$ cat src/rtl/addsub_pipe_pkg.sv
// rtl/addsub_pipe_pkg.sv - shared add/sub mode encodings and flag helper
package addsub_pipe_pkg;

    localparam logic ADDSUB_ADD = 1'b0;
    localparam logic ADDSUB_SUB = 1'b1;

    // Two's-complement overflow: operands agree in sign, result disagrees.
    function automatic logic signed_ovf(input logic a_msb, input logic b_msb, input logic c_msb);
        return (a_msb == b_msb) && (c_msb != a_msb);
    endfunction

endpackage

$ cat src/rtl/addsub_slice.sv
// rtl/addsub_slice.sv - combinational SLICE_W-bit adder with carry in/out
module addsub_slice
    import addsub_pipe_pkg::*;
#(
    parameter int SLICE_W = 4
) (
    input  logic [SLICE_W-1:0] i_a,
    input  logic [SLICE_W-1:0] i_b,
    input  logic               i_cin,
    output logic [SLICE_W-1:0] o_sum,
    output logic               o_cout
);

    logic [SLICE_W:0] w_full;

    assign w_full          = {1'b0, i_a} + {1'b0, i_b} + {{SLICE_W{1'b0}}, i_cin};
    assign {o_cout, o_sum} = w_full;

endmodule

$ cat src/rtl/addsub_pipe.sv
// rtl/addsub_pipe.sv - sliced, pipelined add/subtract unit with valid/ready and ALU flags
module addsub_pipe
    import addsub_pipe_pkg::*;
#(
    parameter int BUS_WIDTH  = 8,
    parameter int NUM_STAGES = 2
) (
    input  logic                 i_clk,
    input  logic                 i_rst,
    input  logic                 i_valid,
    output logic                 o_ready,
    input  logic [BUS_WIDTH-1:0] i_a,
    input  logic [BUS_WIDTH-1:0] i_b,
    input  logic                 i_sub,
    output logic                 o_valid,
    input  logic                 i_ready,
    output logic [BUS_WIDTH-1:0] o_c,
    output logic                 o_carry,
    output logic                 o_overflow,
    output logic                 o_zero
);

    localparam int SW   = BUS_WIDTH / NUM_STAGES;
    localparam int MSB  = BUS_WIDTH - 1;
    localparam int LAST = NUM_STAGES - 1;

    if (BUS_WIDTH % NUM_STAGES != 0) begin : g_bad_cfg
        $error("addsub_pipe: BUS_WIDTH must be a multiple of NUM_STAGES");
    end

    logic                 w_en;
    logic                 w_sub;

    // Stage k holds operands, partial result and carry after slice k has been added.
    logic [BUS_WIDTH-1:0] r_a  [NUM_STAGES];
    logic [BUS_WIDTH-1:0] r_b  [NUM_STAGES];
    logic [BUS_WIDTH-1:0] r_s  [NUM_STAGES];
    logic                 r_cy [NUM_STAGES];
    logic                 r_v  [NUM_STAGES];
    logic                 r_ovf;
    logic                 r_zero;

    logic [BUS_WIDTH-1:0] w_a_in    [NUM_STAGES];
    logic [BUS_WIDTH-1:0] w_b_in    [NUM_STAGES];
    logic [BUS_WIDTH-1:0] w_s_in    [NUM_STAGES];
    logic [BUS_WIDTH-1:0] w_s_nxt   [NUM_STAGES];
    logic [BUS_WIDTH-1:0] w_sum_ext [NUM_STAGES];
    logic [SW-1:0]        w_sum     [NUM_STAGES];
    logic                 w_cin     [NUM_STAGES];
    logic                 w_cout    [NUM_STAGES];
    logic                 w_v_in    [NUM_STAGES];

    assign w_sub   = (i_sub == ADDSUB_SUB);
    assign w_en    = !r_v[LAST] || i_ready;
    assign o_ready = w_en;

    for (genvar k = 0; k < NUM_STAGES; k++) begin : g_stage
        if (k == 0) begin : g_first
            // Subtract folds into add: invert B here, the +1 rides in as carry-in.
            assign w_a_in[k] = i_a;
            assign w_b_in[k] = i_b ^ {BUS_WIDTH{w_sub}};
            assign w_s_in[k] = '0;
            assign w_cin[k]  = w_sub;
            assign w_v_in[k] = i_valid && w_en;
        end else begin : g_next
            assign w_a_in[k] = r_a[k-1];
            assign w_b_in[k] = r_b[k-1];
            assign w_s_in[k] = r_s[k-1];
            assign w_cin[k]  = r_cy[k-1];
            assign w_v_in[k] = r_v[k-1];
        end

        addsub_slice #(
            .SLICE_W (SW)
        ) u_slice (
            .i_a    (w_a_in[k][k*SW +: SW]),
            .i_b    (w_b_in[k][k*SW +: SW]),
            .i_cin  (w_cin[k]),
            .o_sum  (w_sum[k]),
            .o_cout (w_cout[k])
        );

        assign w_sum_ext[k] = BUS_WIDTH'(w_sum[k]);
        assign w_s_nxt[k]   = w_s_in[k] | (w_sum_ext[k] << (k * SW));
    end

    always_ff @(posedge i_clk) begin
        if (i_rst) begin
            for (int k = 0; k < NUM_STAGES; k++) begin
                r_a[k]  <= '0;
                r_b[k]  <= '0;
                r_s[k]  <= '0;
                r_cy[k] <= 1'b0;
                r_v[k]  <= 1'b0;
            end
            r_ovf  <= 1'b0;
            r_zero <= 1'b0;
        end else if (w_en) begin
            for (int k = 0; k < NUM_STAGES; k++) begin
                r_a[k]  <= w_a_in[k];
                r_b[k]  <= w_b_in[k];
                r_s[k]  <= w_s_nxt[k];
                r_cy[k] <= w_cout[k];
                r_v[k]  <= w_v_in[k];
            end
            r_ovf  <= signed_ovf(w_a_in[LAST][MSB], w_b_in[LAST][MSB], w_s_nxt[LAST][MSB]);
            r_zero <= (w_s_nxt[LAST] == '0);
        end
    end

    assign o_valid    = r_v[LAST];
    assign o_c        = r_s[LAST];
    assign o_carry    = r_cy[LAST];
    assign o_overflow = r_ovf;
    assign o_zero     = r_zero;

endmodule

$ cat config.mk
export PLATFORM = asap7
export DESIGN_NAME = addsub_pipe
export DESIGN_NICKNAME = d
export VERILOG_FILES = /design/src/rtl/addsub_pipe_pkg.sv /design/src/rtl/addsub_slice.sv /design/src/rtl/addsub_pipe.sv
export SDC_FILE = /design/constraint.sdc
export NUM_CORES = 1
export LEC_CHECK = 0
export BUFFER_PORTS_ARGS = -buffer_cell BUFx2_ASAP7_75t_R
export CAP_MARGIN = 20
export CORE_UTILIZATION = 51
export CORNER = BC
export CTS_BUF_LIST = BUFx4_ASAP7_75t_R BUFx8_ASAP7_75t_R
export DETAILED_ROUTE_END_ITERATION = 8
export GPL_TIMING_DRIVEN = 0
export PLACE_DENSITY = 0.79
export SLEW_MARGIN = 10
export SYNTH_ARGS = -nofsm -noshare
export SYNTH_HDL_FRONTEND = slang
export SYNTH_HIERARCHICAL = 1
export SYNTH_MINIMUM_KEEP_SIZE = 0
export SYNTH_SLANG_ARGS = --single-unit
$ cat constraint.sdc
# times in ps, capacitances in fF
create_clock -name i_clk -period 230 [get_ports i_clk]
set_clock_uncertainty 20 [all_clocks]
set_input_delay 23 -clock i_clk [delete_from_list [all_inputs] [get_ports i_clk]]
set_output_delay 23 -clock i_clk [all_outputs]
set_load 2 [all_outputs]
## Word-level counts from Yosys, hierarchy flattened

Memory sizes are Yosys's and may differ from the RTL's.
Cells that the tools add are included.

| word-level totals | value |
|---|---|
| register bits after elaboration | 2 |
| latch bits | 0 |
| RAM bits | 52 |
| ROM bits | 0 |
| input bits | 21 |
| output and inout bits | 13 |
| word-level logic and storage cells | 45 |
| memories | 5 |

| operators by class | value |
|---|---|
| add/subtract/negate cells | 4 |
| multipliers | 0 |
| divide/modulo/power cells | 0 |
| order comparisons | 0 |
| equal/unequal tests | 2 |
| shift operators | 0 |
| muxes and demuxes | 15 |
| bitwise gates (word level) | 12 |
| reduce and logical (&&, ||, !) cells | 5 |

Memory list:

| memory | words | bits a word | read ports | clocked after Yosys merged registers in | wr ports | RTL line | text |
|---|---|---|---|---|---|---|---|
| r_a | 2 | 8 | 1 | 0 | 2 | addsub_pipe.sv:35 | `logic [BUS_WIDTH-1:0] r_a [NUM_STAGES];` |
| r_b | 2 | 8 | 1 | 0 | 2 | addsub_pipe.sv:36 | `logic [BUS_WIDTH-1:0] r_b [NUM_STAGES];` |
| r_s | 2 | 8 | 2 | 0 | 2 | addsub_pipe.sv:37 | `logic [BUS_WIDTH-1:0] r_s [NUM_STAGES];` |
| r_cy | 2 | 1 | 2 | 0 | 2 | addsub_pipe.sv:38 | `logic r_cy [NUM_STAGES];` |
| r_v | 2 | 1 | 2 | 0 | 2 | addsub_pipe.sv:39 | `logic r_v [NUM_STAGES];` |

Operator list:

| operator | number |
|---|---|
| two-way mux 8 bit | 6 |
| adder 4 x 4 -> 5 bit | 2 |
| adder 5 x 1 -> 5 bit | 2 |
| OR 1 bit | 10 |
| two-way mux 1 bit | 9 |
| logical NOT 8 bit | 1 |
| OR 8 bit | 1 |
| bitwise XOR 8 bit | 1 |
| logical AND 1 bit | 2 |
| equality test 1 bit | 1 |
| logical NOT 1 bit | 1 |
| logical OR 1 bit | 1 |
| inequality test 1 bit | 1 |

## Logic depth before layout (Yosys ltp)

Gate-level depths: netlist of the first run.
An unclocked memory read counts as a cell.

| logic depth | value |
|---|---|
| depth after elaboration | 7 |
| gate-level depth with buffers | 10 |
| depth with buffers taken out | 9 |

## By module

The synthesis of the first run kept the hierarchy.

Modules (own cells, without submodules):

| module | instances | cells each | area each (um^2) | seq. area each (um^2) |
|---|---|---|---|---|
| addsub_pipe | 1 | 132 | 17.190 | 7.582 |
| addsub_slice | 2 | 14 | 1.793 | 0.000 |

## Worst setup path before layout of the first run

No wires, ideal clock.

| timing | value |
|---|---|
| path type | input-to-reg |
| start point | in i_sub |
| end point | mem r_cy[0][0] |
| library setup time | 10.1 ps |
| arrival | 213.2 ps |
| data required time | 199.9 ps |
| path slack | -13.3 ps |
| stages on the path | 10 |
| path buffers | 1 |
| path through | BUFx2 -> XOR2x2 -> FAx1 -> INVx3 -> FAx1 -> INVx1 -> MAJx2 -> MAJx2 -> OR2x2 -> OA211x2 |

RTL lines:

| element | RTL line | text |
|---|---|---|
| start, declared | addsub_pipe.sv:14 | `input logic i_sub,` |
| end, declared | addsub_pipe.sv:38 |  |

==> flow_results.xml, run 1 <==
<?xml version="1.0" encoding="UTF-8"?>
<metrics>
  <group name="cells_and_area">
    <metric name="fillers" unit="">231</metric>
    <metric name="highest_count_cells_in_the_layout_ignoring_fill_and_taps" unit="">BUFx2 (53), DFFHQNx1 (26), INVx1 (25)</metric>
    <metric name="seq_area" unit="um2">7.58</metric>
    <metric name="fin_area" unit="um2">25.8</metric>
    <metric name="layout.cells.most_common" unit="">BUFx2</metric>
    <metric name="antenna_cells_inserted" unit="">0</metric>
    <metric name="final_nets" unit="">232</metric>
    <metric name="area_growth_syn_to_layout" unit="%">24.1</metric>
    <metric name="final_layout_size_suffix_gt1_share" unit="%">62.6</metric>
    <metric name="multiInputGateArea" unit="um2">10.5</metric>
  </group>
  <group name="worst_setup_path">
    <metric name="worstPathBufferInverterCount" unit="">2</metric>
    <metric name="crit_family" unit="">XOR/XNOR gates</metric>
    <metric name="setup.worst_path.start" unit="">r_a[0][4]</metric>
    <metric name="r2r-start" unit="">r_a[0][4]</metric>
    <metric name="crit-reg2reg-capture" unit="">o_zero</metric>
    <metric name="worstPathArrival" unit="ps">247</metric>
    <metric name="reg2reg_slack" unit="ps">-4</metric>
    <metric name="cp_slowest_cell" unit="">DFFHQNx1</metric>
    <metric name="critical_path_peak_fanout" unit="">2</metric>
    <metric name="critical-path-max-stage-delay" unit="ps">41</metric>
    <metric name="cp_startpoint_kind" unit="">register</metric>
    <metric name="setup.worst_path.end" unit="">o_zero</metric>
    <metric name="critical_path_cell_count" unit="">9</metric>
    <metric name="worstPathRequired" unit="ps">243</metric>
    <metric name="timing.critical_path.cells" unit="">INVx2 &gt; FAx1 &gt; INVx3 &gt; FAx1 &gt; XOR2x2 &gt; XNOR2x2 &gt; NOR2x1 &gt; AND4x1 &gt; OA21x2</metric>
    <metric name="reg2reg_depth" unit="">9</metric>
    <metric name="critPathCaptureType" unit="">register</metric>
    <metric name="crit_path_frequent_cell" unit="">FAx1</metric>
    <metric name="path_class" unit="">register to register</metric>
  </group>
  <group name="global_route">
    <metric name="gr-max-usage-layer" unit="">M3</metric>
    <metric name="globalRoutem2Util" unit="%">13.2</metric>
    <metric name="grt_max_degree" unit="">15</metric>
    <metric name="first_global_vias" unit="">1417</metric>
    <metric name="gr-total-overflow" unit="">0</metric>
    <metric name="track_usage" unit="%">6.38</metric>
    <metric name="gr-usage-m4" unit="%">2.22</metric>
    <metric name="gr-usage-m3" unit="%">13.5</metric>
    <metric name="wire_length_of_the_first_global_routing_pass" unit="um">576</metric>
  </group>
  <group name="clock_network">
    <metric name="ctsRootBufferMaster" unit="">BUFx4</metric>
    <metric name="worst_skew_pair.late_latency" unit="ps">40</metric>
    <metric name="clkSinkCount" unit="">26</metric>
    <metric name="cts.clk_slew.worst_paths" unit="ps">20</metric>
    <metric name="cts_made_buffers" unit="">3</metric>
    <metric name="clockBufferDepth" unit="">2</metric>
    <metric name="cts_tree" unit="">built</metric>
    <metric name="depth_of_the_cts_h_tree" unit="">1</metric>
  </group>
  <group name="detailed_routing">
    <metric name="m4_length" unit="um">36</metric>
    <metric name="wl_on_m2" unit="um">120</metric>
    <metric name="final_antenna_net_count" unit="">0</metric>
    <metric name="detail_route.iter0.violations" unit="">33</metric>
    <metric name="drt_drc_violations_left" unit="">0</metric>
    <metric name="wl_m3" unit="um">168</metric>
    <metric name="detail_route.wl_per_cell" unit="um">1.32</metric>
    <metric name="total_wirelength_of_the_detailed_routed_design" unit="um">332</metric>
    <metric name="num_vias" unit="">1379</metric>
    <metric name="viasPerCell" unit="">5.47</metric>
    <metric name="drtPass1Iterations" unit="">3</metric>
  </group>
  <group name="synth">
    <metric name="synth_area_leaders" unit="">DFFHQNx1 (36%), OA211x2 (13%), XNOR2x2 (6.2%)</metric>
    <metric name="post_synth.cell_area_avg" unit="um2">0.130</metric>
    <metric name="yosys_register_bits" unit="">26</metric>
    <metric name="synthesis.area" unit="um2">20.8</metric>
    <metric name="syn_nets" unit="">185</metric>
    <metric name="synth_sequential_area_ratio" unit="%">36.5</metric>
    <metric name="netlist.area_leader.share" unit="%">36.5</metric>
    <metric name="synth_cell_type_count" unit="">22</metric>
    <metric name="yosys_warnings" unit="">34</metric>
    <metric name="synth_area_leader_cell" unit="">DFFHQNx1</metric>
    <metric name="synthesis.instances" unit="">160</metric>
  </group>
  <group name="min_path">
    <metric name="timing.hold.worst.class" unit="">input pin to register</metric>
  </group>
  <group name="timing">
    <metric name="relative_slew_slack" unit="%">87.8</metric>
    <metric name="final-max-slew-violation-count" unit="">0</metric>
    <metric name="layout_worst_path_cycle_share" unit="%">102</metric>
    <metric name="layout_setup_ws" unit="ps">-4.02</metric>
    <metric name="finalHoldViolations" unit="">0</metric>
    <metric name="rsz0062_at_grt" unit="">yes</metric>
    <metric name="setup_total_negative_slack" unit="ps">-4.02</metric>
    <metric name="fmax" unit="MHz">4270</metric>
    <metric name="hold_ws" unit="ps">0.614</metric>
    <metric name="final_number_of_setup_violating_endpoints" unit="">1</metric>
    <metric name="post-route-min-period" unit="ps">234</metric>
    <metric name="transition_time_of_the_tightest_slew_check_pin" unit="ps">39.0</metric>
  </group>
  <group name="floorplan">
    <metric name="width_of_the_die" unit="um">8.38</metric>
    <metric name="io_pins" unit="">34</metric>
    <metric name="floorplan.initialDensity" unit="%">53.0</metric>
    <metric name="coreArea" unit="um2">39.2</metric>
    <metric name="core.rowCount" unit="">23</metric>
    <metric name="die-area" unit="um2">70.3</metric>
    <metric name="die_y" unit="um">8.38</metric>
  </group>
  <group name="placement">
    <metric name="dpl.hpwl" unit="um">266</metric>
    <metric name="gp_congestion" unit="">0.504</metric>
    <metric name="placed_cell_area" unit="um2">24.6</metric>
    <metric name="io_buffer_count" unit="">33</metric>
  </group>
  <group name="power_and_ir_drop">
    <metric name="power.leakage" unit="nW">17.2</metric>
    <metric name="total_power" unit="mW">0.473</metric>
    <metric name="p_per_area" unit="nW/um2">18300</metric>
    <metric name="vdd_drop_max" unit="mV">5.67</metric>
  </group>
  <group name="outcome">
    <metric name="failed_checks" unit="">setup timing</metric>
    <metric name="outcome" unit="">complete, but fails checks</metric>
  </group>
  <group name="job">
    <metric name="max_cap_check_violation_count" unit="">0</metric>
  </group>
</metrics>
==> timing repair <==
item	in CTS	in global routing
hold buffers	8	0
resized for setup	1	1
setup buffers	1	0
endpoints found under the setup margin	1	2
pin swaps	2	1
endpoints found under the hold margin	6	0
==> flip-flops by register name, indices dropped and copies added, names as in the netlist <==
name,flops
r_b,4
r_a,4
o_zero,1
o_overflow,1
r_cy,2
r_s,12
r_v,2
==> metal layers <==
metal	vias up	part of all wire [%]
M4	10	11
M7	-	0
M5	0	2.4
M1	577	-
M2	714	36
M3	78	51
M6	0	0
==> how the worst min path moves through the flow <==
stage / startpoint / end / slack (ps) / cells past startpoint
floorplan: i_rst / r_v[0][1] / -2 / 1
global placement: i_rst / r_v[0][1] / 11 / 2
detailed placement: i_rst / r_v[0][1] / 12 / 2
CTS: i_valid / r_v[0][0] / 0.5 / 4
global route: i_valid / r_v[0][0] / 1 / 4
finish: i_valid / r_v[0][0] / 0.6 / 4
==> stage by stage <==
stage / utilization [%] / instances / setup slack, ps
finish: 65.7 / 252 / -4.02
global route: 65.7 / 252 / -8.45
CTS: 65.7 / 252 / -2.43
detailed placement: 62.7 / 239 / -24.3
global placement: 62.7 / 239 / -20.5
floorplan: - / 160 / -0.0386
==> where the power goes <==
part	internal (mW)	total, mW	switching [mW]
logic	0.0964	0.164	0.0673
registers	0.196	0.207	0.0104
clock network	0.0511	0.102	0.0511
==> Yosys cell counts <==
cell / number
INVx1: 28
DFFHQNx1: 26
OA211x2: 23
BUFx2: 13
NAND2x1: 12
OR2x2: 10
MAJx2: 8
XNOR2x2: 8
XOR2x2: 6
FAx1: 4
NOR2x1: 4
AND2x2: 3
AND4x1: 2
BUFx3: 2
INVx3: 2
OA21x2: 2
XNOR2x1: 2
AO221x1: 1
AOI21x1: 1
BUFx6f: 1
INVx2: 1
NOR2x2: 1
==> cell families (layout without fill, tap and decap cells) <==
kind of cell,after synthesis,count (layout),share of synthesized area (%)
buffers and inverters,47,93,13.0
AND/OR/NAND/NOR,32,32,13.9
AO/OA/AOI/OAI,27,27,15.2
flip-flops,26,26,36.5
XOR/XNOR,16,16,12.5
adder cells (fa/ha/maj),12,12,8.98
==> final cells by class <==
class | count | share of cell area (%)
Timing Repair Buffer | 42 | 11.9
Buffer | 16 | 5.20
Sequential cell | 26 | 29.4
Inverter | 31 | 5.71
Clock buffer | 4 | 1.87
Multi-Input combinational cell | 87 | 40.7
Tap cell | 46 | 5.20
==> worst register-to-register path: cells and delay by family, from the launching register on <==
kind / cells / stage delay (ps)
buf+inv: 2 / 19
compound gates: 1 / 15
xor+xnor: 2 / 57
fa+ha+maj: 2 / 46
flops: 1 / 41
simple gates: 2 / 29
Note: power is estimated with default switching activity, not from simulation.
==> inputs of run 2 (changes only) <==
--- a/config.mk
+++ b/config.mk
@@ -13,6 +13,7 @@
 export DETAILED_ROUTE_END_ITERATION = 8
 export GPL_TIMING_DRIVEN = 0
 export PLACE_DENSITY = 0.79
+export REMOVE_ABC_BUFFERS = 1
 export SLEW_MARGIN = 10
 export SYNTH_ARGS = -nofsm -noshare
 export SYNTH_HDL_FRONTEND = slang
==> run 2 against run 1 <==
  * The flow still finishes with violations (setup timing)
  * Worst hold slack better by 0.84 ps
  * Non-clock buffer count down 16
  * Clock power down 23%
  * Count of clock-buffer cells in the layout down 1
  * Critical endpoint unchanged
  * Highest routed layer unchanged
==> flow_results.xml, run 2 (synthesis results as in run 1) <==
<?xml version="1.0" encoding="UTF-8"?>
<metrics>
  <group name="outcome">
    <metric name="outcome" unit="">complete, but fails checks</metric>
    <metric name="failed_checks" unit="">setup timing</metric>
  </group>
  <group name="clock_network">
    <metric name="cts_made_buffers" unit="">3</metric>
    <metric name="ctsRootBufferMaster" unit="">BUFx4</metric>
    <metric name="clockBufferDepth" unit="">2</metric>
    <metric name="cts_tree" unit="">built</metric>
    <metric name="worst_skew_pair.late_latency" unit="ps">40</metric>
    <metric name="clkSinkCount" unit="">26</metric>
    <metric name="cts.clk_slew.worst_paths" unit="ps">19</metric>
    <metric name="depth_of_the_cts_h_tree" unit="">1</metric>
  </group>
  <group name="power_and_ir_drop">
    <metric name="p_comb_share" unit="%">34.8</metric>
    <metric name="p_per_area" unit="nW/um2">18000</metric>
    <metric name="vdd_drop_max" unit="mV">4.57</metric>
    <metric name="clock_power_share" unit="%">17.9</metric>
    <metric name="seq_power_share" unit="%">47.2</metric>
    <metric name="power.net_switching" unit="mW">0.121</metric>
    <metric name="power_report.internal_total" unit="mW">0.317</metric>
    <metric name="power.leakage" unit="nW">16.0</metric>
    <metric name="p_sw_share" unit="%">27.7</metric>
  </group>
  <group name="global_route">
    <metric name="track_usage" unit="%">5.58</metric>
    <metric name="wire_length_of_the_first_global_routing_pass" unit="um">513</metric>
    <metric name="grt_max_degree" unit="">33</metric>
    <metric name="gr-total-overflow" unit="">0</metric>
    <metric name="first_global_vias" unit="">1290</metric>
  </group>
  <group name="timing">
    <metric name="finalHoldViolations" unit="">0</metric>
    <metric name="hold_ws" unit="ps">1.46</metric>
    <metric name="final-max-slew-violation-count" unit="">0</metric>
    <metric name="transition_time_of_the_tightest_slew_check_pin" unit="ps">99.8</metric>
    <metric name="fmax" unit="MHz">4280</metric>
    <metric name="relative_slew_slack" unit="%">68.8</metric>
    <metric name="layout_setup_ws" unit="ps">-3.60</metric>
    <metric name="final_number_of_setup_violating_endpoints" unit="">1</metric>
    <metric name="rsz0062_at_grt" unit="">yes</metric>
    <metric name="post-route-min-period" unit="ps">234</metric>
    <metric name="setup_total_negative_slack" unit="ps">-3.60</metric>
    <metric name="layout_worst_path_cycle_share" unit="%">102</metric>
  </group>
  <group name="detailed_routing">
    <metric name="wl_on_m2" unit="um">106</metric>
    <metric name="detail_route.wl_per_cell" unit="um">1.21</metric>
    <metric name="top_layer" unit="">M5</metric>
    <metric name="total_wirelength_of_the_detailed_routed_design" unit="um">285</metric>
    <metric name="detail_route.iter0.violations" unit="">48</metric>
    <metric name="m4_length" unit="um">23</metric>
    <metric name="wl_m3" unit="um">141</metric>
    <metric name="drtPass1Iterations" unit="">3</metric>
    <metric name="drt_drc_violations_left" unit="">0</metric>
    <metric name="num_vias" unit="">1240</metric>
    <metric name="final_antenna_net_count" unit="">0</metric>
    <metric name="viasPerCell" unit="">5.28</metric>
  </group>
  <group name="cells_and_area">
    <metric name="layout.cells.most_common" unit="">BUFx2</metric>
    <metric name="layout_top_registers" unit="">r_s: 12 flops, r_a: 4 flops, r_b: 4 flops</metric>
    <metric name="largest_register_ffs" unit="">12</metric>
    <metric name="final_nets" unit="">216</metric>
    <metric name="final_core_utilization" unit="%">62.0</metric>
    <metric name="final_layout_size_suffix_gt1_share" unit="%">58.7</metric>
    <metric name="top_reg_by_flops" unit="">r_s</metric>
    <metric name="final-instance-count-excl-fill" unit="">235</metric>
    <metric name="area_growth_syn_to_layout" unit="%">17.1</metric>
    <metric name="highest_count_cells_in_the_layout_ignoring_fill_and_taps" unit="">BUFx2 (41), INVx1 (26), DFFHQNx1 (26)</metric>
    <metric name="antenna_cells_inserted" unit="">0</metric>
  </group>
  <group name="floorplan">
    <metric name="width_of_the_die" unit="um">8.38</metric>
    <metric name="die-area" unit="um2">70.3</metric>
    <metric name="die_y" unit="um">8.38</metric>
    <metric name="io_pins" unit="">34</metric>
    <metric name="coreArea" unit="um2">39.2</metric>
    <metric name="core.rowCount" unit="">23</metric>
    <metric name="floorplan.initialDensity" unit="%">53.0</metric>
  </group>
  <group name="worst_setup_path">
    <metric name="critical_path_peak_fanout" unit="">2</metric>
    <metric name="crit_path_frequent_cell" unit="">FAx1</metric>
    <metric name="timing.critical_path.cells" unit="">INVx2 &gt; FAx1 &gt; INVx3 &gt; FAx1 &gt; XOR2x2 &gt; XNOR2x2 &gt; NOR2x1 &gt; AND4x1 &gt; OA21x2</metric>
    <metric name="path_class" unit="">register to register</metric>
    <metric name="critPathCaptureType" unit="">register</metric>
    <metric name="cp_slowest_cell" unit="">DFFHQNx1</metric>
    <metric name="critical-path-max-stage-delay" unit="ps">40</metric>
    <metric name="worstPathArrival" unit="ps">246</metric>
    <metric name="worstPathRequired" unit="ps">242</metric>
    <metric name="cp_startpoint_kind" unit="">register</metric>
  </group>
  <group name="placement">
    <metric name="dp.cells" unit="">223</metric>
    <metric name="io_buffer_count" unit="">33</metric>
    <metric name="dpl.hpwl" unit="um">231</metric>
    <metric name="post_placement_worst_setup_slack" unit="ps">-27.4</metric>
    <metric name="gp_congestion" unit="">0.504</metric>
  </group>
  <group name="min_path">
    <metric name="timing.hold.worst.class" unit="">input pin to register</metric>
  </group>
  <group name="job">
    <metric name="max_cap_check_violation_count" unit="">0</metric>
  </group>
</metrics>
[run 2: final timing paths]
kind | startpoint | endpoint | slack, ps | cells after the start
setup / recovery | r_a[0][4] | o_zero | -4 | 9
hold / removal | i_valid | r_v[0][0] | 1 | 4
setup reg to reg | r_a[0][4] | o_zero | -4 | 9
hold reg to reg | r_v[0][0] | r_v[0][1] | 30 | 2
[run 2: layer usage]
metal  up-vias  global-route usage, %
M6           0                      0
M2         632                   11.5
M3          48                   11.4
M5           0                   2.52
M4          15                   1.98
M7           -                      0
M1         545                      -
[run 2: critical path: cells and delay by family, from the launching register on]
family / cells / cell delay, ps
buffers and inverters: 2 / 19
adder cells (fa/ha/maj): 2 / 46
AND/OR/NAND/NOR: 2 / 29
AO/OA/AOI/OAI: 1 / 15
flip-flops: 1 / 40
XOR/XNOR: 2 / 56
[run 2: what timing repair did]
action,CTS,global route
setup endpoints to repair,2,3
setup buffers,1,0
gates resized for setup,3,3
endpoints found under the hold margin,6,0
hold buffers,8,0
pin swaps,5,0
[run 2: final cells by class]
| cell class | count | area (um2) |
|---|---|---|
| fillers | 201 | 14.9 |
| repair buffers | 42 | 3.08 |
| well taps | 46 | 1.34 |
| multi-input cells | 87 | 10.5 |
| clock buffers | 3 | 0.306 |
| flip-flops and latches | 26 | 7.58 |
| inverters | 31 | 1.52 |
[run 2: power groups by stage]
| stage | sequential [mW] | clock, mW | combinational (mW) |
|---|---|---|---|
| 2_1_floorplan | 0.212 | 0 | 0.121 |
| 3_3_place_gp | 0.213 | 0 | 0.147 |
| 3_5_place_dp | 0.213 | 0 | 0.149 |
| 4_1_cts | 0.207 | 0.0804 | 0.153 |
| 5_1_grt | 0.207 | 0.0827 | 0.160 |
| 6_report | 0.207 | 0.0785 | 0.152 |
[run 2: metrics by stage]
stage | power (mW) | cell area [um2]
detailed placement | 0.362 | 23.3
global placement | 0.360 | 23.3
global route | 0.450 | 24.3
floorplan | 0.333 | 19.5
CTS | 0.441 | 24.3
finish | 0.438 | 24.3
==> inputs of run 3 (changes only) <==
--- a/config.mk
+++ b/config.mk
@@ -5,14 +5,14 @@
 export SDC_FILE = /design/constraint.sdc
 export NUM_CORES = 1
 export LEC_CHECK = 0
-export BUFFER_PORTS_ARGS = -buffer_cell BUFx2_ASAP7_75t_R
 export CAP_MARGIN = 20
-export CORE_UTILIZATION = 51
+export CORE_UTILIZATION = 55
 export CORNER = BC
 export CTS_BUF_LIST = BUFx4_ASAP7_75t_R BUFx8_ASAP7_75t_R
 export DETAILED_ROUTE_END_ITERATION = 8
+export DONT_BUFFER_PORTS = 1
 export GPL_TIMING_DRIVEN = 0
-export PLACE_DENSITY = 0.79
+export PLACE_DENSITY = 0.76
 export REMOVE_ABC_BUFFERS = 1
 export SLEW_MARGIN = 10
 export SYNTH_ARGS = -nofsm -noshare
==> run 3 against run 2 <==
  * Total power increased by 4.8%
  * Maximum frequency increased by 0.78%
  * Combinational power about the same
  * Die area decreased by 5.6%
  * Critical endpoint unchanged
  * Largest power group unchanged
  * The run still ends with setup timing unresolved
  * Clock power increased by 29%
==> flow_results.xml, run 3 (synthesis results as in run 1) <==
<?xml version="1.0" encoding="UTF-8"?>
<metrics>
  <group name="clock_network">
    <metric name="clockBufferDepth" unit="">2</metric>
    <metric name="cts.clk_slew.worst_paths" unit="ps">20</metric>
    <metric name="cts_tree" unit="">built</metric>
    <metric name="depth_of_the_cts_h_tree" unit="">1</metric>
    <metric name="worst_skew_pair.late_latency" unit="ps">40</metric>
    <metric name="clkSinkCount" unit="">26</metric>
    <metric name="ctsRootBufferMaster" unit="">BUFx4</metric>
    <metric name="cts_made_buffers" unit="">3</metric>
  </group>
  <group name="worst_setup_path">
    <metric name="cp_slowest_cell" unit="">DFFHQNx1</metric>
    <metric name="crit-reg2reg-capture" unit="">o_zero</metric>
    <metric name="critical-path-max-stage-delay" unit="ps">41</metric>
    <metric name="crit_family" unit="">XOR/XNOR gates</metric>
    <metric name="timing.critical_path.cells" unit="">INVx2 &gt; FAx1 &gt; INVx3 &gt; FAx1 &gt; XOR2x2 &gt; XNOR2x2 &gt; NOR2x1 &gt; AND4x1 &gt; OA21x2</metric>
    <metric name="worstPathArrival" unit="ps">245</metric>
    <metric name="critical_path_peak_fanout" unit="">2</metric>
    <metric name="reg2reg_slack" unit="ps">-2</metric>
    <metric name="crit_path_frequent_cell" unit="">FAx1</metric>
    <metric name="path_class" unit="">register to register</metric>
    <metric name="r2r-start" unit="">r_b[0][4]</metric>
    <metric name="worstPathBufferInverterCount" unit="">2</metric>
    <metric name="critPathCaptureType" unit="">register</metric>
    <metric name="reg2reg_depth" unit="">9</metric>
    <metric name="worstPathRequired" unit="ps">243</metric>
    <metric name="setup.worst_path.start" unit="">r_b[0][4]</metric>
    <metric name="cp_startpoint_kind" unit="">register</metric>
  </group>
  <group name="detailed_routing">
    <metric name="drt_drc_violations_left" unit="">0</metric>
    <metric name="detail_route.iter0.violations" unit="">17</metric>
    <metric name="num_vias" unit="">1285</metric>
    <metric name="detail_route.wl_per_cell" unit="um">1.34</metric>
    <metric name="final_antenna_net_count" unit="">0</metric>
    <metric name="viasPerCell" unit="">5.69</metric>
    <metric name="total_wirelength_of_the_detailed_routed_design" unit="um">303</metric>
    <metric name="drtPass1Iterations" unit="">3</metric>
  </group>
  <group name="global_route">
    <metric name="track_usage" unit="%">6.21</metric>
    <metric name="gr-total-overflow" unit="">0</metric>
    <metric name="grt_max_degree" unit="">33</metric>
    <metric name="first_global_vias" unit="">1302</metric>
    <metric name="wire_length_of_the_first_global_routing_pass" unit="um">544</metric>
  </group>
  <group name="timing">
    <metric name="rsz0062_at_grt" unit="">yes</metric>
    <metric name="layout_worst_path_cycle_share" unit="%">101</metric>
    <metric name="fmax" unit="MHz">4310</metric>
    <metric name="final_number_of_setup_violating_endpoints" unit="">1</metric>
    <metric name="final-max-slew-violation-count" unit="">0</metric>
    <metric name="transition_time_of_the_tightest_slew_check_pin" unit="ps">97.2</metric>
    <metric name="finalHoldViolations" unit="">0</metric>
    <metric name="setup_total_negative_slack" unit="ps">-1.80</metric>
    <metric name="relative_slew_slack" unit="%">69.6</metric>
    <metric name="layout_setup_ws" unit="ps">-1.80</metric>
    <metric name="post-route-min-period" unit="ps">232</metric>
  </group>
  <group name="placement">
    <metric name="gp_congestion" unit="">0.510</metric>
    <metric name="io_buffer_count" unit="">0</metric>
    <metric name="post_placement_worst_setup_slack" unit="ps">-10.0</metric>
    <metric name="dp.cells" unit="">188</metric>
    <metric name="dpl.hpwl" unit="um">217</metric>
  </group>
  <group name="power_and_ir_drop">
    <metric name="vdd_drop_max" unit="mV">5.44</metric>
    <metric name="power.leakage" unit="nW">15.6</metric>
    <metric name="p_per_area" unit="nW/um2">19300</metric>
  </group>
  <group name="outcome">
    <metric name="outcome" unit="">complete, but fails checks</metric>
    <metric name="failed_checks" unit="">setup timing</metric>
  </group>
  <group name="cells_and_area">
    <metric name="antenna_cells_inserted" unit="">0</metric>
    <metric name="seq_area" unit="um2">7.58</metric>
    <metric name="final_nets" unit="">208</metric>
    <metric name="area_growth_syn_to_layout" unit="%">14.6</metric>
    <metric name="highest_count_cells_in_the_layout_ignoring_fill_and_taps" unit="">BUFx2 (33), DFFHQNx1 (26), INVx1 (25)</metric>
    <metric name="layout_top_registers" unit="">r_s: 12 flops, r_a: 4 flops, r_b: 4 flops</metric>
    <metric name="final-instance-count-excl-fill" unit="">226</metric>
    <metric name="multiInputGateArea" unit="um2">10.5</metric>
    <metric name="final_layout_size_suffix_gt1_share" unit="%">57.7</metric>
    <metric name="top_reg_by_flops" unit="">r_s</metric>
    <metric name="layout.cells.most_common" unit="">BUFx2</metric>
    <metric name="final_core_utilization" unit="%">65.7</metric>
    <metric name="fillers" unit="">197</metric>
    <metric name="largest_register_ffs" unit="">12</metric>
  </group>
  <group name="floorplan">
    <metric name="coreArea" unit="um2">36.2</metric>
    <metric name="core.rowCount" unit="">22</metric>
    <metric name="floorplan.initialDensity" unit="%">57.3</metric>
    <metric name="die_y" unit="um">8.15</metric>
    <metric name="width_of_the_die" unit="um">8.15</metric>
    <metric name="io_pins" unit="">34</metric>
    <metric name="die-area" unit="um2">66.4</metric>
  </group>
  <group name="min_path">
    <metric name="end_of_the_worst_hold_path" unit="">r_v[0][0]</metric>
    <metric name="holdPathStages" unit="">4</metric>
    <metric name="timing.hold.worst.class" unit="">input pin to register</metric>
    <metric name="timing.hold.worst.start" unit="">i_valid</metric>
  </group>
  <group name="job">
    <metric name="max_cap_check_violation_count" unit="">0</metric>
  </group>
</metrics>
-- run 3: cell count changes in the layout (fill, tap and decap cells not counted) --
cell and delta:
BUFx2 -8, BUFx8 +1, INVx1 -1, INVx2 +2
INVx6 -1
-- run 3: power by group --
part / leakage [nW] / total, mW / internal [mW] / switching [mW]
clock: 0.381 / 0.101 / 0.0511 / 0.0503
combinational: 11.0 / 0.150 / 0.0880 / 0.0622
sequential: 4.17 / 0.207 / 0.196 / 0.0104
total: 15.6 / 0.458 / 0.335 / 0.123
-- run 3: worst max path at each step --
stage	endpoint	cells past startpoint	slack (ps)
CTS	o_zero	9	-2
finish	o_zero	9	-2
floorplan	o_zero	9	-5
global route	o_zero	9	-7
global placement	o_zero	9	-9
detailed placement	o_zero	9	-10
-- run 3: layer usage --
layer | GRT usage (%) | wire length [um] | share of wire [%]
M2 | 12.3 | 110 | 36
M3 | 12.9 | 148 | 49
M4 | 2.60 | 33 | 11
M5 | 2.60 | 11 | 3.6
M6 | 0 | 0 | 0
M7 | 0 | 0 | 0
-- run 3: area by class of cell --
class,count,area share [%]
flip-flops and latches,26,31.8
inverters,31,6.18
well taps,44,5.39
clock buffers,4,2.02
multi-input cells,87,44.1
repair buffers,34,10.5
-- run 3: repair_timing --
item                                   in CTS  in global routing
setup endpoints to repair                   1                  3
setup buffers                               1                  0
endpoints found under the hold margin      14                  0
pin swaps                                   5                  2
hold buffers                               33                  0
resized for setup                           2                  1
-- run 3: stage by stage --
| step | instance area (um2) | total power [mW] | hold slack (ps) |
|---|---|---|---|
| 3_5_place_dp | 20.8 | 0.342 | -1.79 |
| 3_3_place_gp | 20.8 | 0.340 | -2.05 |
| 6_report | 23.8 | 0.458 | 1.95 |
| 4_1_cts | 23.8 | 0.460 | 0.793 |
| 2_1_floorplan | 19.5 | 0.333 | -2.27 |
| 5_1_grt | 23.8 | 0.472 | 2.53 |
-- run 3: tightest hold or removal path: cells and delay by family --
| kind | cells | cell delay (ps) |
|---|---|---|
| buf+inv | 2 | 23 |
| simple gates | 1 | 14 |
| compound gates | 1 | 15 |
